The PDK used here is IHP SG13G2 with a modified .lib file: the timing, capacitance and power values were changed, while the .lef, .gds and wire RC files are unchanged. All results below are for the modified .lib, and differ from what the original PDK gives.

File: src/rtl/ps2_key_decoder.sv
// PS/2 scan-set-2 decoder: prefix/shift FSM, ASCII translation, FIFO.
// Ports: fclk, rst (sync low), code_valid/code_in, rd, key_data,
//   key_ready, fifo_full, overflow, shift_state[, caps_state].
// Optional: define PS2_CAPSLOCK_EN for caps lock (code 58) support.
module ps2_key_decoder #(
    parameter int DEPTH = 8,
    parameter int AW    = 3
) (
    input  logic       fclk,
    input  logic       rst,
    input  logic       code_valid,
    input  logic [7:0] code_in,
    input  logic       rd,
    output logic [7:0] key_data,
    output logic       key_ready,
    output logic       fifo_full,
    output logic       overflow,
    output logic       shift_state
`ifdef PS2_CAPSLOCK_EN
    ,
    output logic       caps_state
`endif
);

    typedef enum logic [1:0] {
        IDLE,
        BRK,
        EXT,
        EXT_BRK
    } state_e;

    localparam logic [AW:0] FULL_CNT = (AW + 1)'(DEPTH);

    state_e      state_q;
    logic        lshift_q;
    logic        rshift_q;
    logic        caps_q;
    logic        wr_v_q;
    logic [7:0]  wr_data_q;

    logic [7:0]  mem_q [DEPTH];
    logic [AW-1:0] wptr_q;
    logic [AW-1:0] rptr_q;
    logic [AW:0] count_q;
    logic        ovf_q;

    logic        shift;
    logic        upper;
    logic        is_letter;
    logic        is_digit;
    logic        is_fixed;
    logic [4:0]  lidx;
    logic [3:0]  didx;
    logic [7:0]  fixed_char;
    logic [7:0]  sym_char;
    logic [7:0]  tr_char;
    logic        tr_hit;
    logic        is_ctrl;
    logic        make_ok;

    assign shift = lshift_q | rshift_q;

`ifdef PS2_CAPSLOCK_EN
    assign upper   = shift ^ caps_q;
    assign is_ctrl = (code_in == 8'hF0) || (code_in == 8'hE0) ||
                     (code_in == 8'h12) || (code_in == 8'h59) ||
                     (code_in == 8'h58);
`else
    assign upper   = shift;
    assign is_ctrl = (code_in == 8'hF0) || (code_in == 8'hE0) ||
                     (code_in == 8'h12) || (code_in == 8'h59);
`endif

    // Code lookup: letters and digits resolve to an index so the
    // output character is a simple base + offset.
    always_comb begin
        is_letter  = 1'b0;
        is_digit   = 1'b0;
        is_fixed   = 1'b0;
        lidx       = 5'd0;
        didx       = 4'd0;
        fixed_char = 8'h00;
        case (code_in)
            8'h1C: begin is_letter = 1'b1; lidx = 5'd0;  end
            8'h32: begin is_letter = 1'b1; lidx = 5'd1;  end
            8'h21: begin is_letter = 1'b1; lidx = 5'd2;  end
            8'h23: begin is_letter = 1'b1; lidx = 5'd3;  end
            8'h24: begin is_letter = 1'b1; lidx = 5'd4;  end
            8'h2B: begin is_letter = 1'b1; lidx = 5'd5;  end
            8'h34: begin is_letter = 1'b1; lidx = 5'd6;  end
            8'h33: begin is_letter = 1'b1; lidx = 5'd7;  end
            8'h43: begin is_letter = 1'b1; lidx = 5'd8;  end
            8'h3B: begin is_letter = 1'b1; lidx = 5'd9;  end
            8'h42: begin is_letter = 1'b1; lidx = 5'd10; end
            8'h4B: begin is_letter = 1'b1; lidx = 5'd11; end
            8'h3A: begin is_letter = 1'b1; lidx = 5'd12; end
            8'h31: begin is_letter = 1'b1; lidx = 5'd13; end
            8'h44: begin is_letter = 1'b1; lidx = 5'd14; end
            8'h4D: begin is_letter = 1'b1; lidx = 5'd15; end
            8'h15: begin is_letter = 1'b1; lidx = 5'd16; end
            8'h2D: begin is_letter = 1'b1; lidx = 5'd17; end
            8'h1B: begin is_letter = 1'b1; lidx = 5'd18; end
            8'h2C: begin is_letter = 1'b1; lidx = 5'd19; end
            8'h3C: begin is_letter = 1'b1; lidx = 5'd20; end
            8'h2A: begin is_letter = 1'b1; lidx = 5'd21; end
            8'h1D: begin is_letter = 1'b1; lidx = 5'd22; end
            8'h22: begin is_letter = 1'b1; lidx = 5'd23; end
            8'h35: begin is_letter = 1'b1; lidx = 5'd24; end
            8'h1A: begin is_letter = 1'b1; lidx = 5'd25; end
            8'h45: begin is_digit = 1'b1; didx = 4'd0; end
            8'h16: begin is_digit = 1'b1; didx = 4'd1; end
            8'h1E: begin is_digit = 1'b1; didx = 4'd2; end
            8'h26: begin is_digit = 1'b1; didx = 4'd3; end
            8'h25: begin is_digit = 1'b1; didx = 4'd4; end
            8'h2E: begin is_digit = 1'b1; didx = 4'd5; end
            8'h36: begin is_digit = 1'b1; didx = 4'd6; end
            8'h3D: begin is_digit = 1'b1; didx = 4'd7; end
            8'h3E: begin is_digit = 1'b1; didx = 4'd8; end
            8'h46: begin is_digit = 1'b1; didx = 4'd9; end
            8'h29: begin is_fixed = 1'b1; fixed_char = 8'h20; end
            8'h5A: begin is_fixed = 1'b1; fixed_char = 8'h0D; end
            8'h66: begin is_fixed = 1'b1; fixed_char = 8'h08; end
            8'h0D: begin is_fixed = 1'b1; fixed_char = 8'h09; end
            8'h76: begin is_fixed = 1'b1; fixed_char = 8'h1B; end
            default: ;
        endcase
    end

    always_comb begin
        sym_char = 8'h29;
        case (didx)
            4'd1:    sym_char = 8'h21;
            4'd2:    sym_char = 8'h40;
            4'd3:    sym_char = 8'h23;
            4'd4:    sym_char = 8'h24;
            4'd5:    sym_char = 8'h25;
            4'd6:    sym_char = 8'h5E;
            4'd7:    sym_char = 8'h26;
            4'd8:    sym_char = 8'h2A;
            4'd9:    sym_char = 8'h28;
            default: sym_char = 8'h29;
        endcase
    end

    always_comb begin
        tr_char = fixed_char;
        if (is_letter) begin
            tr_char = (upper ? 8'h41 : 8'h61) + {3'b000, lidx};
        end else if (is_digit) begin
            tr_char = shift ? sym_char : 8'h30 + {4'b0000, didx};
        end
    end

    assign tr_hit  = is_letter | is_digit | is_fixed;
    assign make_ok = code_valid && (state_q == IDLE) && !is_ctrl;

    always_ff @(posedge fclk) begin
        if (!rst) begin
            state_q   <= IDLE;
            lshift_q  <= 1'b0;
            rshift_q  <= 1'b0;
            caps_q    <= 1'b0;
            wr_v_q    <= 1'b0;
            wr_data_q <= 8'h00;
        end else begin
            wr_v_q    <= make_ok & tr_hit;
            wr_data_q <= tr_char;
            if (code_valid) begin
                unique case (state_q)
                    IDLE: begin
                        case (code_in)
                            8'hF0: state_q  <= BRK;
                            8'hE0: state_q  <= EXT;
                            8'h12: lshift_q <= 1'b1;
                            8'h59: rshift_q <= 1'b1;
`ifdef PS2_CAPSLOCK_EN
                            8'h58: caps_q   <= ~caps_q;
`endif
                            default: ;
                        endcase
                    end
                    BRK: begin
                        if (code_in == 8'h12) lshift_q <= 1'b0;
                        if (code_in == 8'h59) rshift_q <= 1'b0;
                        state_q <= IDLE;
                    end
                    EXT: begin
                        case (code_in)
                            8'hF0:   state_q <= EXT_BRK;
                            8'hE0:   state_q <= EXT;
                            default: state_q <= IDLE;
                        endcase
                    end
                    EXT_BRK: state_q <= IDLE;
                endcase
            end
        end
    end

    logic full;
    logic pop;
    logic push;

    assign full = (count_q == FULL_CNT);
    assign pop  = rd && (count_q != '0);
    // A pop on the same edge frees the slot a full-FIFO write needs.
    assign push = wr_v_q && (!full || pop);

    always_ff @(posedge fclk) begin
        if (!rst) begin
            wptr_q  <= '0;
            rptr_q  <= '0;
            count_q <= '0;
            ovf_q   <= 1'b0;
        end else begin
            if (wr_v_q && !push) ovf_q <= 1'b1;
            if (push) wptr_q <= wptr_q + 1'b1;
            if (pop)  rptr_q <= rptr_q + 1'b1;
            count_q <= count_q + {{AW{1'b0}}, push} - {{AW{1'b0}}, pop};
        end
    end

    always_ff @(posedge fclk) begin
        if (push) mem_q[wptr_q] <= wr_data_q;
    end

    assign key_ready   = (count_q != '0);
    assign key_data    = key_ready ? mem_q[rptr_q] : 8'h00;
    assign fifo_full   = full;
    assign overflow    = ovf_q;
    assign shift_state = shift;
`ifdef PS2_CAPSLOCK_EN
    assign caps_state  = caps_q;
`endif

endmodule

File: config.mk
export PLATFORM = ihp-sg13g2
export DESIGN_NAME = ps2_key_decoder
export DESIGN_NICKNAME = d
export VERILOG_FILES = /design/src/rtl/ps2_key_decoder.sv
export SDC_FILE = /design/constraint.sdc
export NUM_CORES = 1
export LEC_CHECK = 0
export BUFFER_PORTS_ARGS = -buffer_cell sg13g2_buf_2
export CORE_MARGIN = 20
export CORE_UTILIZATION = 44
export DETAILED_ROUTE_END_ITERATION = 12
export LIB_FILES = /design/modified/sg13g2_stdcell_typ_1p20V_25C.lib
export REMOVE_ABC_BUFFERS = 1
export SLEW_MARGIN = 20
export SYNTH_ARGS = -nofsm -noshare
export SYNTH_HDL_FRONTEND = slang
export SYNTH_SLANG_ARGS = --single-unit
File: constraint.sdc
create_clock -name fclk -period 1.1 [get_ports fclk]
set_clock_uncertainty 0.2 [all_clocks]
set_input_delay 0.055 -clock fclk [delete_from_list [all_inputs] [get_ports fclk]]
set_output_delay 0.055 -clock fclk [all_outputs]
set_load 0.05 [all_outputs]
File: ihp-sg13g2_excerpts/config.mk
# From ihp-sg13g2/config.mk (excerpt)
# A value set with ?= is a default, which the design's own settings replace.
export DONT_USE_CELLS += \
sg13g2_lgcp_1 \
sg13g2_sighold \
sg13g2_slgcp_1 \
sg13g2_dfrbp_2
export IO_PLACER_V ?= Metal2
export IO_PLACER_H ?= Metal3
export CORE_MARGIN ?= 17.5
export PLACE_DENSITY ?= 0.65
export MIN_ROUTING_LAYER    ?= Metal2
export MAX_ROUTING_LAYER    ?= Metal5
File: ihp-sg13g2_excerpts/tech.lef
# From ihp-sg13g2/lef/sg13g2_tech.lef (excerpt)
LAYER Metal1
  TYPE ROUTING ;
  DIRECTION HORIZONTAL ;
  PITCH 0.42 ;
  WIDTH 0.16 ;
END Metal1
LAYER Metal2
  TYPE ROUTING ;
  DIRECTION VERTICAL ;
  PITCH 0.48 ;
  WIDTH 0.20 ;
END Metal2
LAYER Metal3
  TYPE ROUTING ;
  DIRECTION HORIZONTAL ;
  PITCH 0.42 ;
  WIDTH 0.20 ;
END Metal3
LAYER Metal4
  TYPE ROUTING ;
  DIRECTION VERTICAL ;
  PITCH 0.48 ;
  WIDTH 0.20 ;
END Metal4
LAYER Metal5
  TYPE ROUTING ;
  DIRECTION HORIZONTAL ;
  PITCH 0.42 ;
  WIDTH 0.20 ;
END Metal5
# From ihp-sg13g2/lef/sg13g2_stdcell.lef (excerpt)
SITE CoreSite
  CLASS CORE ;
  SIZE 0.48 BY 3.78 ;
END CoreSite
File: ihp-sg13g2_excerpts/setRC.tcl
# From ihp-sg13g2/setRC.tcl (excerpt)
# kohm/um and pF/um, for estimates until the routed wires are extracted.
set_layer_rc -layer Metal2 -resistance 2.53519E-03 -capacitance 1.69121E-04
set_layer_rc -layer Metal3 -resistance 1.54329E-03 -capacitance 1.82832E-04
set_layer_rc -layer Metal4 -resistance 6.31424E-04 -capacitance 1.66454E-04
set_layer_rc -layer Metal5 -resistance 6.84051E-04 -capacitance 8.57431E-05
set_wire_rc -signal -resistance 2.07259E-03 -capacitance 1.73072E-04
set_wire_rc -clock -resistance 2.48603E-03 -capacitance 1.44812E-04
File: ihp-sg13g2_excerpts/modified/cells.lib
/* modified .lib: these are not the original PDK's values */
/* Excerpt of the modified library that the flow read. Cells: for some kinds of gate, the type with
   the most total area after synthesis of run 1. Some cells of the worst setup path after synthesis
   of run 1 are included. Some of that path's arcs have their delay table, with only the index
   points near the path's slews and loads. Of an arc's conditions, only those that set its delay on
   the path are kept. Further tables are examples, with their first few index points only. Other
   cells, attributes and tables are omitted. */
/* /design/modified/sg13g2_stdcell_typ_1p20V_25C.lib (modified) */
library (sg13g2_stdcell_typ_1p20V_25C) {
  delay_model : table_lookup;
  capacitive_load_unit (1,pf);
  leakage_power_unit : "1pW";
  time_unit : "1ns";
  voltage_unit : "1V";
  nom_voltage : 1.2;
  power_lut_template (POWER_7x7ds1) {
    variable_1 : input_transition_time;
    variable_2 : total_output_net_capacitance;
  }
  lu_table_template (TIMING_DELAY_7x7ds1) {
    variable_1 : input_net_transition;
    variable_2 : total_output_net_capacitance;
  }
  power_lut_template (passive_POWER_7x1ds1) {
    variable_1 : input_transition_time;
  }
  cell (sg13g2_a21oi_1) {
    area : 9.072;
    cell_leakage_power : 210.638;
    pin (Y) {
      direction : "output";
      function : "!((A1*A2)+B1)";
      max_capacitance : 0.3;
      timing () {
        related_pin : "A1";
        timing_sense : negative_unate;
        timing_type : combinational;
        cell_rise (TIMING_DELAY_7x7ds1) {
          index_1 ("0.0186, 0.0966, 0.174");
          index_2 ("0.001, 0.0234");
          values ( \
            "0.0398737, 0.151898", \
            "0.0617506, 0.179488", \
            "0.0737261, 0.202684" \
          );
        }
      }
    }
    pin (A1) {
      direction : "input";
      capacitance : 0.00201933;
    }
    pin (A2) {
      direction : "input";
      capacitance : 0.00204316;
    }
    pin (B1) {
      direction : "input";
      capacitance : 0.00192845;
    }
  }
  cell (sg13g2_and2_1) {
    area : 9.072;
    cell_leakage_power : 195.406;
    pin (X) {
      direction : "output";
      function : "(A*B)";
      max_capacitance : 0.3;
      timing () {
        related_pin : "B";
        timing_sense : positive_unate;
        timing_type : combinational;
        cell_fall (TIMING_DELAY_7x7ds1) {
          index_1 ("0.0186, 0.0966, 0.174, 0.3294");
          index_2 ("0.001, 0.0234, 0.039");
          values ( \
            "0.0454692, 0.0872941, 0.113233", \
            "0.0720508, 0.114713, 0.140758", \
            "0.0894379, 0.133097, 0.159232", \
            "0.114117, 0.16035, 0.186481" \
          );
        }
      }
    }
    pin (A) {
      direction : "input";
      capacitance : 0.00200862;
    }
    pin (B) {
      direction : "input";
      capacitance : 0.00200353;
    }
  }
  cell (sg13g2_buf_1) {
    area : 7.2576;
    cell_leakage_power : 114.73;
    pin (X) {
      direction : "output";
      function : "A";
      max_capacitance : 0.3;
      timing () {
        related_pin : "A";
        timing_sense : positive_unate;
        timing_type : combinational;
        cell_fall (TIMING_DELAY_7x7ds1) {
          index_1 ("0.0186, 0.0966");
          index_2 ("0.001, 0.0234, 0.039");
          values ( \
            "0.0358348, 0.0733659, 0.0970863", \
            "0.0581273, 0.0966525, 0.120418" \
          );
        }
      }
    }
    pin (A) {
      direction : "input";
      capacitance : 0.00185598;
    }
  }
  cell (sg13g2_dfrbpq_1) {
    area : 48.9888;
    cell_leakage_power : 648.355;
    pin (Q) {
      direction : "output";
      function : "IQ";
      max_capacitance : 0.3;
      timing () {
        related_pin : "CLK";
        timing_sense : non_unate;
        timing_type : rising_edge;
        cell_fall (TIMING_DELAY_7x7ds1) {
          index_1 ("0.0186, 0.0966");
          index_2 ("0.001, 0.0234");
          values ( \
            "0.0848568, 0.115015", \
            "0.105542, 0.135769" \
          );
        }
      }
    }
    pin (CLK) {
      direction : "input";
      capacitance : 0.00243732;
      internal_power () {
        rise_power (passive_POWER_7x1ds1) {
          index_1 ("0.0186, 0.0966, 0.174");
          values ( \
            "0.00751182, 0.00724914, 0.00726709" \
          );
        }
      }
    }
    pin (D) {
      direction : "input";
      capacitance : 0.00124927;
    }
    pin (RESET_B) {
      direction : "input";
      capacitance : 0.00447626;
    }
    ff (IQ,IQN) {
      clear : "RESET_B'";
      clocked_on : "CLK";
      next_state : "D";
    }
  }
  cell (sg13g2_inv_1) {
    area : 5.4432;
    cell_leakage_power : 71.1936;
    pin (Y) {
      direction : "output";
      function : "!(A)";
      max_capacitance : 0.3;
      timing () {
        related_pin : "A";
        timing_sense : negative_unate;
        timing_type : combinational;
        cell_fall (TIMING_DELAY_7x7ds1) {
          index_1 ("0.0186, 0.0966, 0.174");
          index_2 ("0.039, 0.0648, 0.108");
          values ( \
            "0.0874186, 0.134091, 0.212247", \
            "0.127495, 0.175201, 0.253385", \
            "0.160861, 0.213084, 0.293539" \
          );
        }
      }
    }
    pin (A) {
      direction : "input";
      capacitance : 0.0025807;
    }
  }
  cell (sg13g2_mux2_1) {
    area : 18.144;
    cell_leakage_power : 389.216;
    pin (X) {
      direction : "output";
      function : "(!S*A0)+(S*A1)";
      max_capacitance : 0.3;
      timing () {
        related_pin : "S";
        timing_sense : positive_unate;
        timing_type : combinational;
        when : "(!A0 * A1)";
        cell_fall (TIMING_DELAY_7x7ds1) {
          index_1 ("0.0186, 0.0966, 0.174");
          index_2 ("0.001, 0.0234");
          values ( \
            "0.0551978, 0.0887925", \
            "0.0707472, 0.104458", \
            "0.0819509, 0.116348" \
          );
        }
      }
      internal_power () {
        related_pin : "S";
        rise_power (POWER_7x7ds1) {
          index_1 ("0.0186, 0.0966, 0.174");
          index_2 ("0.001, 0.0234");
          values ( \
            "0.00644451, 0.00671473", \
            "0.00637966, 0.00663618", \
            "0.0063575, 0.00656376" \
          );
        }
      }
    }
    pin (A0) {
      direction : "input";
      capacitance : 0.00191858;
    }
    pin (A1) {
      direction : "input";
      capacitance : 0.00199038;
    }
    pin (S) {
      direction : "input";
      capacitance : 0.00348471;
    }
  }
  cell (sg13g2_nand2_1) {
    area : 7.2576;
    cell_leakage_power : 88.5577;
    pin (Y) {
      direction : "output";
      function : "!(A*B)";
      max_capacitance : 0.3;
      timing () {
        related_pin : "A";
        timing_sense : negative_unate;
        timing_type : combinational;
        cell_rise (TIMING_DELAY_7x7ds1) {
          index_1 ("0.0186, 0.0966, 0.174");
          index_2 ("0.001, 0.0234");
          values ( \
            "0.0184016, 0.0703568", \
            "0.0354015, 0.104906", \
            "0.0438852, 0.132279" \
          );
        }
      }
      internal_power () {
        related_pin : "B";
        rise_power (POWER_7x7ds1) {
          index_1 ("0.0186, 0.0966");
          index_2 ("0.001, 0.0234, 0.039");
          values ( \
            "0.00164961, 0.00177438, 0.00175351", \
            "0.0015206, 0.00165926, 0.00166365" \
          );
        }
      }
    }
    pin (A) {
      direction : "input";
      capacitance : 0.0026262;
    }
    pin (B) {
      direction : "input";
      capacitance : 0.00271009;
    }
  }
  cell (sg13g2_nor2_1) {
    area : 7.2576;
    cell_leakage_power : 158.384;
    pin (Y) {
      direction : "output";
      function : "!(A+B)";
      max_capacitance : 0.3;
      timing () {
        related_pin : "B";
        timing_sense : negative_unate;
        timing_type : combinational;
        cell_rise (TIMING_DELAY_7x7ds1) {
          index_1 ("0.0186, 0.0966, 0.174");
          index_2 ("0.001, 0.0234");
          values ( \
            "0.0294183, 0.139344", \
            "0.0484042, 0.168646", \
            "0.0586596, 0.196253" \
          );
        }
      }
    }
    pin (A) {
      direction : "input";
      capacitance : 0.0022197;
    }
    pin (B) {
      direction : "input";
      capacitance : 0.00213091;
    }
  }
  cell (sg13g2_o21ai_1) {
    area : 9.072;
    cell_leakage_power : 182.362;
    pin (Y) {
      direction : "output";
      function : "!((A1+A2)*B1)";
      max_capacitance : 0.3;
      timing () {
        related_pin : "A1";
        timing_sense : negative_unate;
        timing_type : combinational;
        cell_rise (TIMING_DELAY_7x7ds1) {
          index_1 ("0.0186, 0.0966");
          index_2 ("0.001, 0.0234");
          values ( \
            "0.0568153, 0.190083", \
            "0.0810461, 0.217627" \
          );
        }
      }
    }
    pin (A1) {
      direction : "input";
      capacitance : 0.00333783;
    }
    pin (A2) {
      direction : "input";
      capacitance : 0.00330719;
    }
    pin (B1) {
      direction : "input";
      capacitance : 0.00317753;
    }
  }
  cell (sg13g2_or2_1) {
    area : 9.072;
    cell_leakage_power : 221.747;
    pin (X) {
      direction : "output";
      function : "(A+B)";
      max_capacitance : 0.3;
      timing () {
        related_pin : "A";
        timing_sense : positive_unate;
        timing_type : combinational;
        cell_rise (TIMING_DELAY_7x7ds1) {
          index_1 ("0.0186, 0.0966, 0.174");
          index_2 ("0.001, 0.0234");
          values ( \
            "0.05073, 0.110107", \
            "0.0841774, 0.144025", \
            "0.105747, 0.166378" \
          );
        }
      }
    }
    pin (A) {
      direction : "input";
      capacitance : 0.00207375;
    }
    pin (B) {
      direction : "input";
      capacitance : 0.00192958;
    }
  }
  cell (sg13g2_tiehi) {
    area : 7.2576;
    cell_leakage_power : 84.7765;
    pin (L_HI) {
      direction : "output";
      function : "1";
    }
  }
  cell (sg13g2_xor2_1) {
    area : 14.5152;
    cell_leakage_power : 273.529;
    pin (X) {
      direction : "output";
      function : "(A^B)";
      max_capacitance : 0.3;
      timing () {
        related_pin : "B";
        timing_sense : positive_unate;
        timing_type : combinational;
        when : "!A";
        cell_fall (TIMING_DELAY_7x7ds1) {
          index_1 ("0.0186, 0.0966");
          index_2 ("0.001, 0.0234");
          values ( \
            "0.0761066, 0.133363", \
            "0.105447, 0.164062" \
          );
        }
      }
    }
    pin (A) {
      direction : "input";
      capacitance : 0.00419405;
    }
    pin (B) {
      direction : "input";
      capacitance : 0.003749;
    }
  }
}
The following results are with the modified .lib, not the original.
* Cells and area after synthesis of run 1, for the excerpt's cell types *
cells by type
  library cell                   number  area of all instances (µm²)
  dfrbpq_1                       82      4017.1
  mux2_1                         61      1106.8
  nand2_1                        38      275.8
  nor2_1                         35      254.0
  a21oi_1                        24      217.7
  o21ai_1                        24      217.7
  buf_1                          27      196.0
  and2_1                         12      108.9
  xor2_1                         6       87.1
  inv_1                          14      76.2
  or2_1                          4       36.3
  tiehi                          1       7.3
  types not in the excerpt (25)  169     2262.0
  all cells                      497     8862.8

* Slew, load and delay along the worst setup path after synthesis of run 1 *
Ideal clock, no wire load.

launch
  path kind = reg-to-reg
  launch clock arrival = 0.0000 ns

arc by arc
  library cell  timing arc  edges         input transition (ns)  output load (pF)  cell delay (ns)  output arrival (ns)
  dfrbpq_1      CLK to Q    rise to fall  0.0000                 0.0021            0.0814           0.0814
  buf_2         A to X      fall to fall  0.0097                 0.0219            0.0578           0.1392
  nor3_2        B to Y      fall to rise  0.0311                 0.0045            0.0700           0.2092
  nor2b_1       B_N to Y    rise to rise  0.0548                 0.0022            0.0784           0.2875
  buf_2         A to X      rise to rise  0.0346                 0.0165            0.0595           0.3470
  inv_1         A to Y      rise to fall  0.0310                 0.0520            0.1173           0.4643
  and2_1        B to X      fall to fall  0.1325                 0.0018            0.0817           0.5460
  buf_1         A to X      fall to fall  0.0157                 0.0124            0.0540           0.6000
  mux2_1        S to X      fall to fall  0.0323                 0.0037            0.0620           0.6620
  xor2_1        B to X      fall to fall  0.0195                 0.0021            0.0792           0.7412
  nor2_1        B to Y      fall to rise  0.0336                 0.0012            0.0343           0.7755

at the end point
  arrival time = 0.7755 ns
  required time = 0.8351 ns
  path slack = 0.0596 ns

The following results are with the modified .lib, not the original.
==> results.json, run 1 <==
{
  "yosys.area.top_type": "dfrbpq_1",
  "worstPathRequired_ns": 1.00,
  "die_w_um": 182,
  "clk_latency_ns": 0.17,
  "cts_max_path_buffers": 2,
  "drive_above_1_share_pct": 10.6,
  "utilization_pct": 61.3,
  "start_kind": "input pin",
  "rr_endpoint": "mem_q[2][1]",
  "seq_area_mm2": 0.00402,
  "failed_checks": "fanout limit",
  "dr_wl_metal3_um": 7300,
  "ys_ff_latch": 82,
  "synth.most_common_cell": "dfrbpq_1",
  "root_buffer": "buf_8",
  "grt_max_degree": 17,
  "die_h_um": 182,
  "rr_startpoint": "count_q[2]",
  "yosysSeqAreaShare_pct": 45.3,
  "routed_via_density": 5.84,
  "yosysWarnings": 1,
  "drtIter0Drc": 290,
  "drv_cap": 0,
  "die_area_mm2": 0.0331,
  "drv_fanout": 1,
  "rr_worst_depth": 7,
  "hold_viol": 0,
  "setup_viol": 0,
  "grtUsageTotal_pct": 7.36,
  "cp.arrival_ns": 0.94,
  "ant_nets": 0,
  "grt_first_pass_wirelength_um": 28100,
  "rrSetupSlack_ns": 0.09,
  "rsz0062_at_grt": "false",
  "worst_setup_path_end_kind": "flip-flop",
  "hpwl_um": 12300,
  "synth_top_area_share_pct": 45.3,
  "power.density_mw_per_mm2": 551,
  "area_growth_pct": 33.4,
  "hold_path_class": "flip-flop to flip-flop",
  "relSlewSlack_pct": 88.1,
  "n_antenna_cell": 0,
  "cts_tree": "done",
  "fmaxAchievable_mhz": 963,
  "drc": 0,
  "startpoint": "code_in[4]",
  "crit_type": "input pin to flip-flop",
  "worst_pin_slew_ns": 0.300,
  "grt_pass1_vias": 4350,
  "ioPinCount": 24,
  "dr.pass1.iters": 4,
  "cts_inserted_buffers": 17,
  "outcome": "finished, violations left",
  "synthCells": 497,
  "power.leakage_uw": 0.776,
  "vias": 4301,
  "cts_sinks": 82,
  "fin_nets": 736,
  "io_buffers": 22,
  "place_ws_ns": -0.0244,
  "drv_slew": 0,
  "avgSynthCellArea_um2": 17.8,
  "drt-total-wl_um": 17900,
  "netlist_area_mm2": 0.00886,
  "period_share_pct": 94.4,
  "htreeDepth": 4,
  "holdPathEnd": "mem_q[3][2]",
  "ys_types": 37,
  "antenna_found_initial": 0,
  "synth_top_flop_cell": "dfrbpq_1",
  "rows": 36,
  "grt_overflow": 0,
  "wl_metal4_um": 846,
  "cp_max_fo": 8,
  "multi_input_area_mm2": 0.00426,
  "fp.coreArea_mm2": 0.0193,
  "synth.area.top_cells": "dfrbpq_1, mux2_1, mux4_1, nand2_1, nor2_1",
  "hold_depth": 1,
  "worst_slack_ns": 0.0621,
  "place.gp.congestion": 0.496,
  "hp-start": "wr_data_q[2]",
  "ir_drop_mv": 16.4,
  "initial_utilization_pct": 46.0,
  "n_tap_cell": 0,
  "finalCriticalPeriod_ns": 1.04,
  "wl_per_cell_um": 24.4,
  "clkTransAtPathRegs_ns": 0.02,
  "synth_common_cells": "dfrbpq_1, mux2_1, nand2_1",
  "fill_cells": 967,
  "routedLengthmetal2_um": 9780
}
==> worst max-delay path by stage <==
stage / cells after the start / endpoint
CTS: 8 / state_q[1]
floorplan: 7 / count_q[0]
finish: 10 / wr_v_q
global placement: 10 / wr_data_q[0]
detailed placement: 10 / wr_data_q[0]
global route: 7 / mem_q[2][1]
==> what timing repair did <==
item | CTS | global route
resized for setup | 0 | 8
hold buffers | 74 | 0
setup buffers | 0 | 1
endpoints found under the setup margin | 0 | 15
endpoints found under the hold margin | 80 | 0
==> metrics by stage <==
step	total power [µW]	instances	cell area (µm²)	TNS, ns	hold WS, ns
2_1_floorplan	3020	528	8950	0	-0.0891
6_report	6520	736	11800	0	0.00189
3_3_place_gp	3180	631	9760	-0.0264	-0.0432
3_5_place_dp	3190	631	9760	-0.0347	-0.0426
4_1_cts	6550	736	11800	0	0.00275
5_1_grt	6730	736	11800	0	0.000602
==> critical path, stage by stage <==
cell,delay (ns)
buf_2,0.06
buf_2,0.07
buf_1,0.06
nand2b_1,0.10
nor3_1,0.15
buf_1,0.08
nand2_1,0.04
a21oi_1,0.05
dlygate4sd3_1,0.25
nor3_1,0.03
==> sequential cells by signal, summed over array words and instances, names as in the netlist, named ones only <==
| signal | count |
|---|---|
| count_q | 4 |
| mem_q | 56 |
| wptr_q | 3 |
| state_q | 2 |
| rptr_q | 3 |
| overflow | 1 |
| lshift_q | 1 |
| rshift_q | 1 |
| wr_v_q | 1 |
| wr_data_q | 7 |
==> cells in the final DEF, fill, tap and decap left out, drive strengths merged, types with 2 or more instances in the layout <==
cell type and n:
nand2b 18, nor2 40, dfrbpq 82, o21ai 24
nand4 15, mux2 61, nand3 18, tiehi 82
nor4 5, nor3 12, a21oi 24, and3 3
dlygate4sd3 74, mux4 14, nand2 38, nor2b 18
buf 120, a22oi 14, xnor2 5, nand3b 2
or2 4, a221oi 5, and4 2, a21o 5
xor2 6, inv 30, and2 12
==> cell families (layout without fill, tap and decap cells) <==
family | after synthesis | in the layout | synth area share [%]
buffers and inverters | 66 | 224 | 6.69
XOR/XNOR | 11 | 11 | 1.80
multiplexers | 75 | 75 | 18.5
other | 2 | 83 | 0.164
AO/OA/AOI/OAI | 72 | 72 | 8.16
AND/OR/NAND/NOR | 189 | 189 | 19.3
flip-flops | 82 | 82 | 45.3
==> routing by layer <==
metal / GRT usage (%) / vias to the layer above / part of all wire (%)
Metal1: - / 2198 / -
Metal2: 19.7 / 1983 / 55
Metal3: 10.6 / 120 / 41
Metal4: 0.270 / 0 / 4.7
Metal5: 0 / - / 0
==> power by group <==
| group | internal, µW | total [µW] | switching [µW] |
|---|---|---|---|
| registers | 2800 | 2810 | 15.1 |
| logic | 202 | 440 | 238 |
| clock network | 2370 | 3270 | 897 |
| total | 5370 | 6520 | 1150 |
==> area by class of cell <==
| class | count | share of cell area, % |
|---|---|---|
| Tie cell | 83 | 5.10 |
| Multi-Input combinational cell | 347 | 36.0 |
| Timing Repair Buffer | 177 | 17.1 |
| Inverter | 16 | 0.767 |
| Clock inverter | 14 | 0.645 |
| Clock buffer | 17 | 6.34 |
| Sequential cell | 82 | 34.0 |
(Power assumes the default switching activity.)
==> inputs of run 2 (changes only) <==
--- a/config.mk
+++ b/config.mk
@@ -9,8 +9,10 @@
 export CORE_MARGIN = 20
 export CORE_UTILIZATION = 44
 export DETAILED_ROUTE_END_ITERATION = 12
+export GPL_ROUTABILITY_DRIVEN = 0
 export LIB_FILES = /design/modified/sg13g2_stdcell_typ_1p20V_25C.lib
 export REMOVE_ABC_BUFFERS = 1
+export SETUP_SLACK_MARGIN = 0.5
 export SLEW_MARGIN = 20
 export SYNTH_ARGS = -nofsm -noshare
 export SYNTH_HDL_FRONTEND = slang
The following results are with the modified .lib, not the original.
==> run 2 against run 1 <==
Net effect: the run ends with hold timing, fanout limit unresolved; die area did not move; cell count rose by 4.3%; non-clock buffer count rose by 32; register-to-register slack improved by 0.03 ns; largest cell class unchanged; highest routed layer unchanged.
==> results.json, run 2 (synthesis gave the netlist of run 1 again) <==
{
  "outcome": "finished, violations left",
  "failed_checks": "hold timing, fanout limit",
  "cp_max_fo": 4,
  "antenna_found_initial": 0,
  "final_cell_mix": "buf_1, tiehi, dfrbpq_1",
  "largest_register": "mem_q",
  "initial_utilization_pct": 46.0,
  "dr.pass1.iters": 4,
  "hold_path_class": "input pin to flip-flop",
  "drv_cap": 0,
  "fill_cells": 882,
  "period_share_pct": 89.0,
  "routed_via_density": 5.92,
  "biggestRegsByFlops": "mem_q x56, wr_data_q x7, count_q x4",
  "setup_viol": 0,
  "final_common_cell": "buf_1",
  "rr_endpoint": "wptr_q[2]",
  "grtUsageTotal_pct": 7.46,
  "rr_startpoint": "count_q[2]",
  "multi_input_area_mm2": 0.00449,
  "hold_viol": 69,
  "drv_slew": 0,
  "worst_slack_ns": 0.121,
  "grt_overflow": 0,
  "rows": 36,
  "fmaxAchievable_mhz": 1020,
  "largest_reg_flops": 56,
  "ant_nets": 0,
  "worst_pin_slew_ns": 0.184,
  "grt_max_degree": 17,
  "holdPathEnd": "wr_v_q",
  "cp.arrival_ns": 0.89,
  "area_growth_pct": 42.5,
  "drt-total-wl_um": 19400,
  "die_w_um": 182,
  "ir_drop_mv": 11.8,
  "die_h_um": 182,
  "grt_pass1_vias": 4277,
  "power_uw": 6670,
  "start_kind": "flip-flop",
  "vias": 4543,
  "rsz0062_at_grt": "true",
  "worstPathRequired_ns": 1.01,
  "n_tap_cell": 0,
  "clk_latency_ns": 0.18,
  "grt_first_pass_wirelength_um": 28400,
  "relSlewSlack_pct": 92.6,
  "finalCriticalPeriod_ns": 0.979,
  "rrSetupSlack_ns": 0.12,
  "die_area_mm2": 0.0331,
  "cts_max_path_buffers": 2,
  "rr_worst_depth": 10,
  "clkTransAtPathRegs_ns": 0.02,
  "drive_above_1_share_pct": 23.7,
  "n_antenna_cell": 0,
  "io_buffers": 22,
  "fin_nets": 768,
  "wl_per_cell_um": 25.3,
  "htreeDepth": 4,
  "root_buffer": "buf_8",
  "hold_buffers": 2,
  "place_ws_ns": -0.0244,
  "drtIter0Drc": 308,
  "hp-start": "code_in[2]",
  "ioPinCount": 24,
  "drc": 0,
  "worst_setup_path_end_kind": "flip-flop",
  "power.density_mw_per_mm2": 528,
  "cts_sinks": 82,
  "drv_fanout": 1,
  "fp.coreArea_mm2": 0.0193,
  "whs_ns": -0.130,
  "cts_inserted_buffers": 17,
  "power.leakage_uw": 0.731,
  "cts_tree": "done",
  "seq_area_mm2": 0.00403,
  "hold_depth": 4,
  "crit_type": "flip-flop to flip-flop",
  "hpwl_um": 12300
}
==> run 2: changes by cell type in the layout (fill, tap and decap cells not counted), moves of 6 or more <==
| cell | delta |
|---|---|
| nor2b_1 | -7 |
| dfrbpq_1 | -6 |
| a21oi_2 | +13 |
| buf_8 | +29 |
| a21oi_1 | -13 |
| dlygate4sd3_1 | -73 |
| buf_1 | +65 |
| nor2_2 | +8 |
| nand2_1 | -13 |
| dfrbpq_2 | +6 |
| nor2b_2 | +7 |
| nor2_1 | -8 |
| nand2_2 | +13 |
| buf_16 | +13 |
==> run 2: layout make-up <==
| class | instances | share of cell area [%] |
|---|---|---|
| repair buffers | 209 | 20.4 |
| flip-flops and latches | 82 | 31.9 |
| multi-input cells | 347 | 35.6 |
| inverters | 16 | 0.847 |
| clock buffers | 17 | 5.93 |
| clock inverters | 14 | 0.603 |
| tie cells | 83 | 4.77 |
==> run 2: metrics by stage <==
step	instance area, µm²	hold WS, ns	std cells	utilization [%]	setup TNS, ns
final	12600	-0.130	768	65.6	0
after global routing	12600	-0.178	768	65.6	0
after global placement	9760	-0.0432	631	50.7	-0.0264
after CTS	12100	-0.131	727	62.6	0
after floorplan	8950	-0.0891	528	-	0
after detailed placement	9760	-0.0426	631	50.7	-0.0347
==> run 2: layer usage <==
metal   up-vias  share of wire (%)  routed length [µm]  global-route usage [%]
Metal1     2269                  -                   -                       -
Metal2     2065                 55               10700                    20.3
Metal3      209                 38                7360                    10.5
Metal4        0                7.1                1380                   0.203
Metal5        -                  0                   0                       0
==> run 2: where the power goes <==
group          switching [µW]  total [µW]  internal, µW
sequential               22.9        2820          2800
clock                     891        3260          2370
combinational             271         585           313
total                    1180        6670          5480
==> run 2: how the worst max path moves through the flow <==
| stage | startpoint | end | slack, ns |
|---|---|---|---|
| 2_1_floorplan | count_q[0] | count_q[0] | 0.06 |
| 3_3_place_gp | code_in[4] | wr_data_q[0] | -0.02 |
| 3_5_place_dp | code_in[0] | wr_data_q[0] | -0.02 |
| 4_1_cts | count_q[0] | count_q[0] | 0.18 |
| 5_1_grt | count_q[2] | wptr_q[2] | 0.06 |
| 6_report | count_q[2] | wptr_q[2] | 0.12 |
==> run 2: worst max-delay path, stage by stage, from the launching register on <==
cell	delay [ns]
dfrbpq_2	0.10
nor3_2	0.08
nand2_2	0.05
o21ai_1	0.11
buf_2	0.08
nor2_2	0.04
nand2_2	0.04
buf_1	0.05
buf_1	0.04
xnor2_1	0.06
nor2_1	0.07
==> run 2: repair_timing <==
action	4_1_cts	5_1_grt
setup buffers	63	41
setup endpoints to repair	93	93
hold endpoints to repair	79	73
cloned	0	0
resized for setup	152	44
pin swaps	58	40
==> inputs of run 3 (changes only) <==
--- a/config.mk
+++ b/config.mk
@@ -6,6 +6,7 @@
 export NUM_CORES = 1
 export LEC_CHECK = 0
 export BUFFER_PORTS_ARGS = -buffer_cell sg13g2_buf_2
+export CORE_ASPECT_RATIO = 0.9
 export CORE_MARGIN = 20
 export CORE_UTILIZATION = 44
 export DETAILED_ROUTE_END_ITERATION = 12
==> constraint.sdc (replaced) <==
create_clock -name fclk -period 0.95 [get_ports fclk]
set_clock_uncertainty 0.2 [all_clocks]
set_input_delay 0.0475 -clock fclk [delete_from_list [all_inputs] [get_ports fclk]]
set_output_delay 0.0475 -clock fclk [all_outputs]
set_load 0.05 [all_outputs]
The following results are with the modified .lib, not the original.
==> run 3 against run 2 <==
Net effect: the run still ends with hold timing, fanout limit unresolved; worst setup slack lost 0.10 ns; largest cell class unchanged; register-to-register slack lost 0.10 ns; largest power group unchanged; utilization grew 1.1 points; via count grew 1.5%.
==> results.json, run 3 (synthesis gave the netlist of run 1 again) <==
{
  "initial_utilization_pct": 46.2,
  "crit_type": "input pin to flip-flop",
  "clkTransAtPathRegs_ns": 0.02,
  "antenna_found_initial": 0,
  "hpwl_um": 13200,
  "n_antenna_cell": 0,
  "setup_viol": 0,
  "cts_inserted_buffers": 17,
  "slowest_stage": "nand4_1",
  "cpPeakStageDelay_ns": 0.11,
  "cts_tree": "done",
  "grt_first_pass_wirelength_um": 29400,
  "critPathBufInv": 5,
  "dr.pass1.iters": 4,
  "wl_per_cell_um": 24.0,
  "ant_nets": 0,
  "rr_worst_depth": 8,
  "drv_cap": 0,
  "grt_overflow": 0,
  "utilization_pct": 66.7,
  "fill_cells": 866,
  "hold_depth": 2,
  "cp.arrival_ns": 0.84,
  "cts_sinks": 82,
  "finalCriticalPeriod_ns": 0.932,
  "die_w_um": 190,
  "worst_slack_ns": 0.0176,
  "failed_checks": "hold timing, fanout limit",
  "drtIter0Drc": 172,
  "start_kind": "input pin",
  "dpl-instance-area_mm2": 0.0102,
  "drt-total-wl_um": 18900,
  "biggestRegsByFlops": "mem_q x56, wr_data_q x7, count_q x4",
  "area_growth_pct": 44.3,
  "rows": 34,
  "htreeDepth": 4,
  "drive_above_1_share_pct": 25.6,
  "final_common_cell": "buf_1",
  "fin_nets": 786,
  "drv_slew": 0,
  "grtUsageTotal_pct": 7.54,
  "p_clk_share_pct": 48.5,
  "fmaxAchievable_mhz": 1070,
  "worst_pin_slew_ns": 0.141,
  "sequentialPowerShare_pct": 42.3,
  "ioPinCount": 24,
  "cp_max_fo": 5,
  "place_ws_ns": -0.158,
  "p_int_uw": 6360,
  "rsz0062_at_grt": "true",
  "power.leakage_uw": 0.714,
  "power.density_mw_per_mm2": 603,
  "outcome": "finished, violations left",
  "relSlewSlack_pct": 94.4,
  "hold_path_class": "input pin to flip-flop",
  "grt_pass1_vias": 4580,
  "final_cell_mix": "buf_1, tiehi, dfrbpq_1",
  "routed_via_density": 5.87,
  "ir_drop_mv": 15.8,
  "p_switching_uw": 1350,
  "cp_cell_sequence": "buf_16, nor2_2, buf_2, buf_1, nand4_1, nand3_1, a221oi_1, buf_2, or2_1, buf_1, o21ai_1, a21o_1",
  "period_share_pct": 98.1,
  "fp.coreArea_mm2": 0.0192,
  "die_area_mm2": 0.0331,
  "worstPathRequired_ns": 0.86,
  "largest_reg_flops": 56,
  "drv_fanout": 1,
  "root_buffer": "buf_8",
  "clk_latency_ns": 0.17,
  "crit_cells": 12,
  "fin_area_mm2": 0.0128,
  "vias": 4611,
  "worst_setup_path_end_kind": "flip-flop",
  "drc": 0,
  "die_h_um": 175,
  "hold_viol": 81,
  "combPwrFrac_pct": 9.1,
  "largest_register": "mem_q",
  "grt_max_degree": 17,
  "cp_top_family": "simple AND/OR/NAND/NOR gates",
  "cts_max_path_buffers": 2,
  "n_tap_cell": 0,
  "whs_ns": -0.210,
  "switching_share_pct": 17.5,
  "io_buffers": 22
}
==> run 3: area by class of cell <==
class | instances | area, µm² | share of cell area [%]
Timing Repair Buffer | 227 | 2710 | 21.2
Clock inverter | 14 | 76.2 | 0.596
Clock buffer | 17 | 749 | 5.86
Inverter | 16 | 111 | 0.865
Sequential cell | 82 | 4020 | 31.5
Tie cell | 83 | 602 | 4.71
Multi-Input combinational cell | 347 | 4510 | 35.3
==> run 3: what timing repair did <==
item | in CTS | in global routing
gates resized for setup | 158 | 44
setup endpoints to repair | 93 | 93
hold endpoints to repair | 81 | 77
pin swaps | 62 | 35
setup buffers | 48 | 15
==> run 3: worst reg2reg max path, delay by kind of cell, from the launching register on <==
kind                   cells  stage delay (ns)
AO/OA/AOI/OAI              1             0.08
AND/OR/NAND/NOR            4             0.27
buffers and inverters      2             0.13
flip-flops                 1             0.09
multiplexers               1             0.09
==> run 3: per-stage QoR <==
step	total power, µW	TNS (ns)	instances
finish	7710	0	786
global route	7950	-0.543	786
CTS	7700	0	771
detailed placement	3730	-1.08	692
global placement	3720	-0.885	692
floorplan	3500	-0.407	528
==> run 3: power groups by stage <==
stage | sequential, µW | clock (µW) | combinational (µW)
after floorplan | 3270 | 0 | 225
after global placement | 3280 | 0 | 444
after detailed placement | 3280 | 0 | 451
after CTS | 3260 | 3810 | 627
after global routing | 3270 | 3920 | 755
final | 3260 | 3740 | 703
==> run 3: worst paths after layout <==
check | startpoint | end | slack [ns]
setup / recovery | code_in[7] | wr_data_q[3] | 0.02
setup reg to reg | count_q[1] | mem_q[5][1] | 0.02
hold reg to reg | mem_q[0][2] | mem_q[0][2] | -0.04
hold / removal | rst | count_q[2] | -0.21
==> run 3: metal layers <==
metal   part of all wire [%]  routed length, µm  global-route usage [%]
Metal2                    53               9940                    19.5
Metal3                    41               7780                    11.6
Metal4                   6.0               1120                  0.0403
Metal5                 0.085                 16                       0
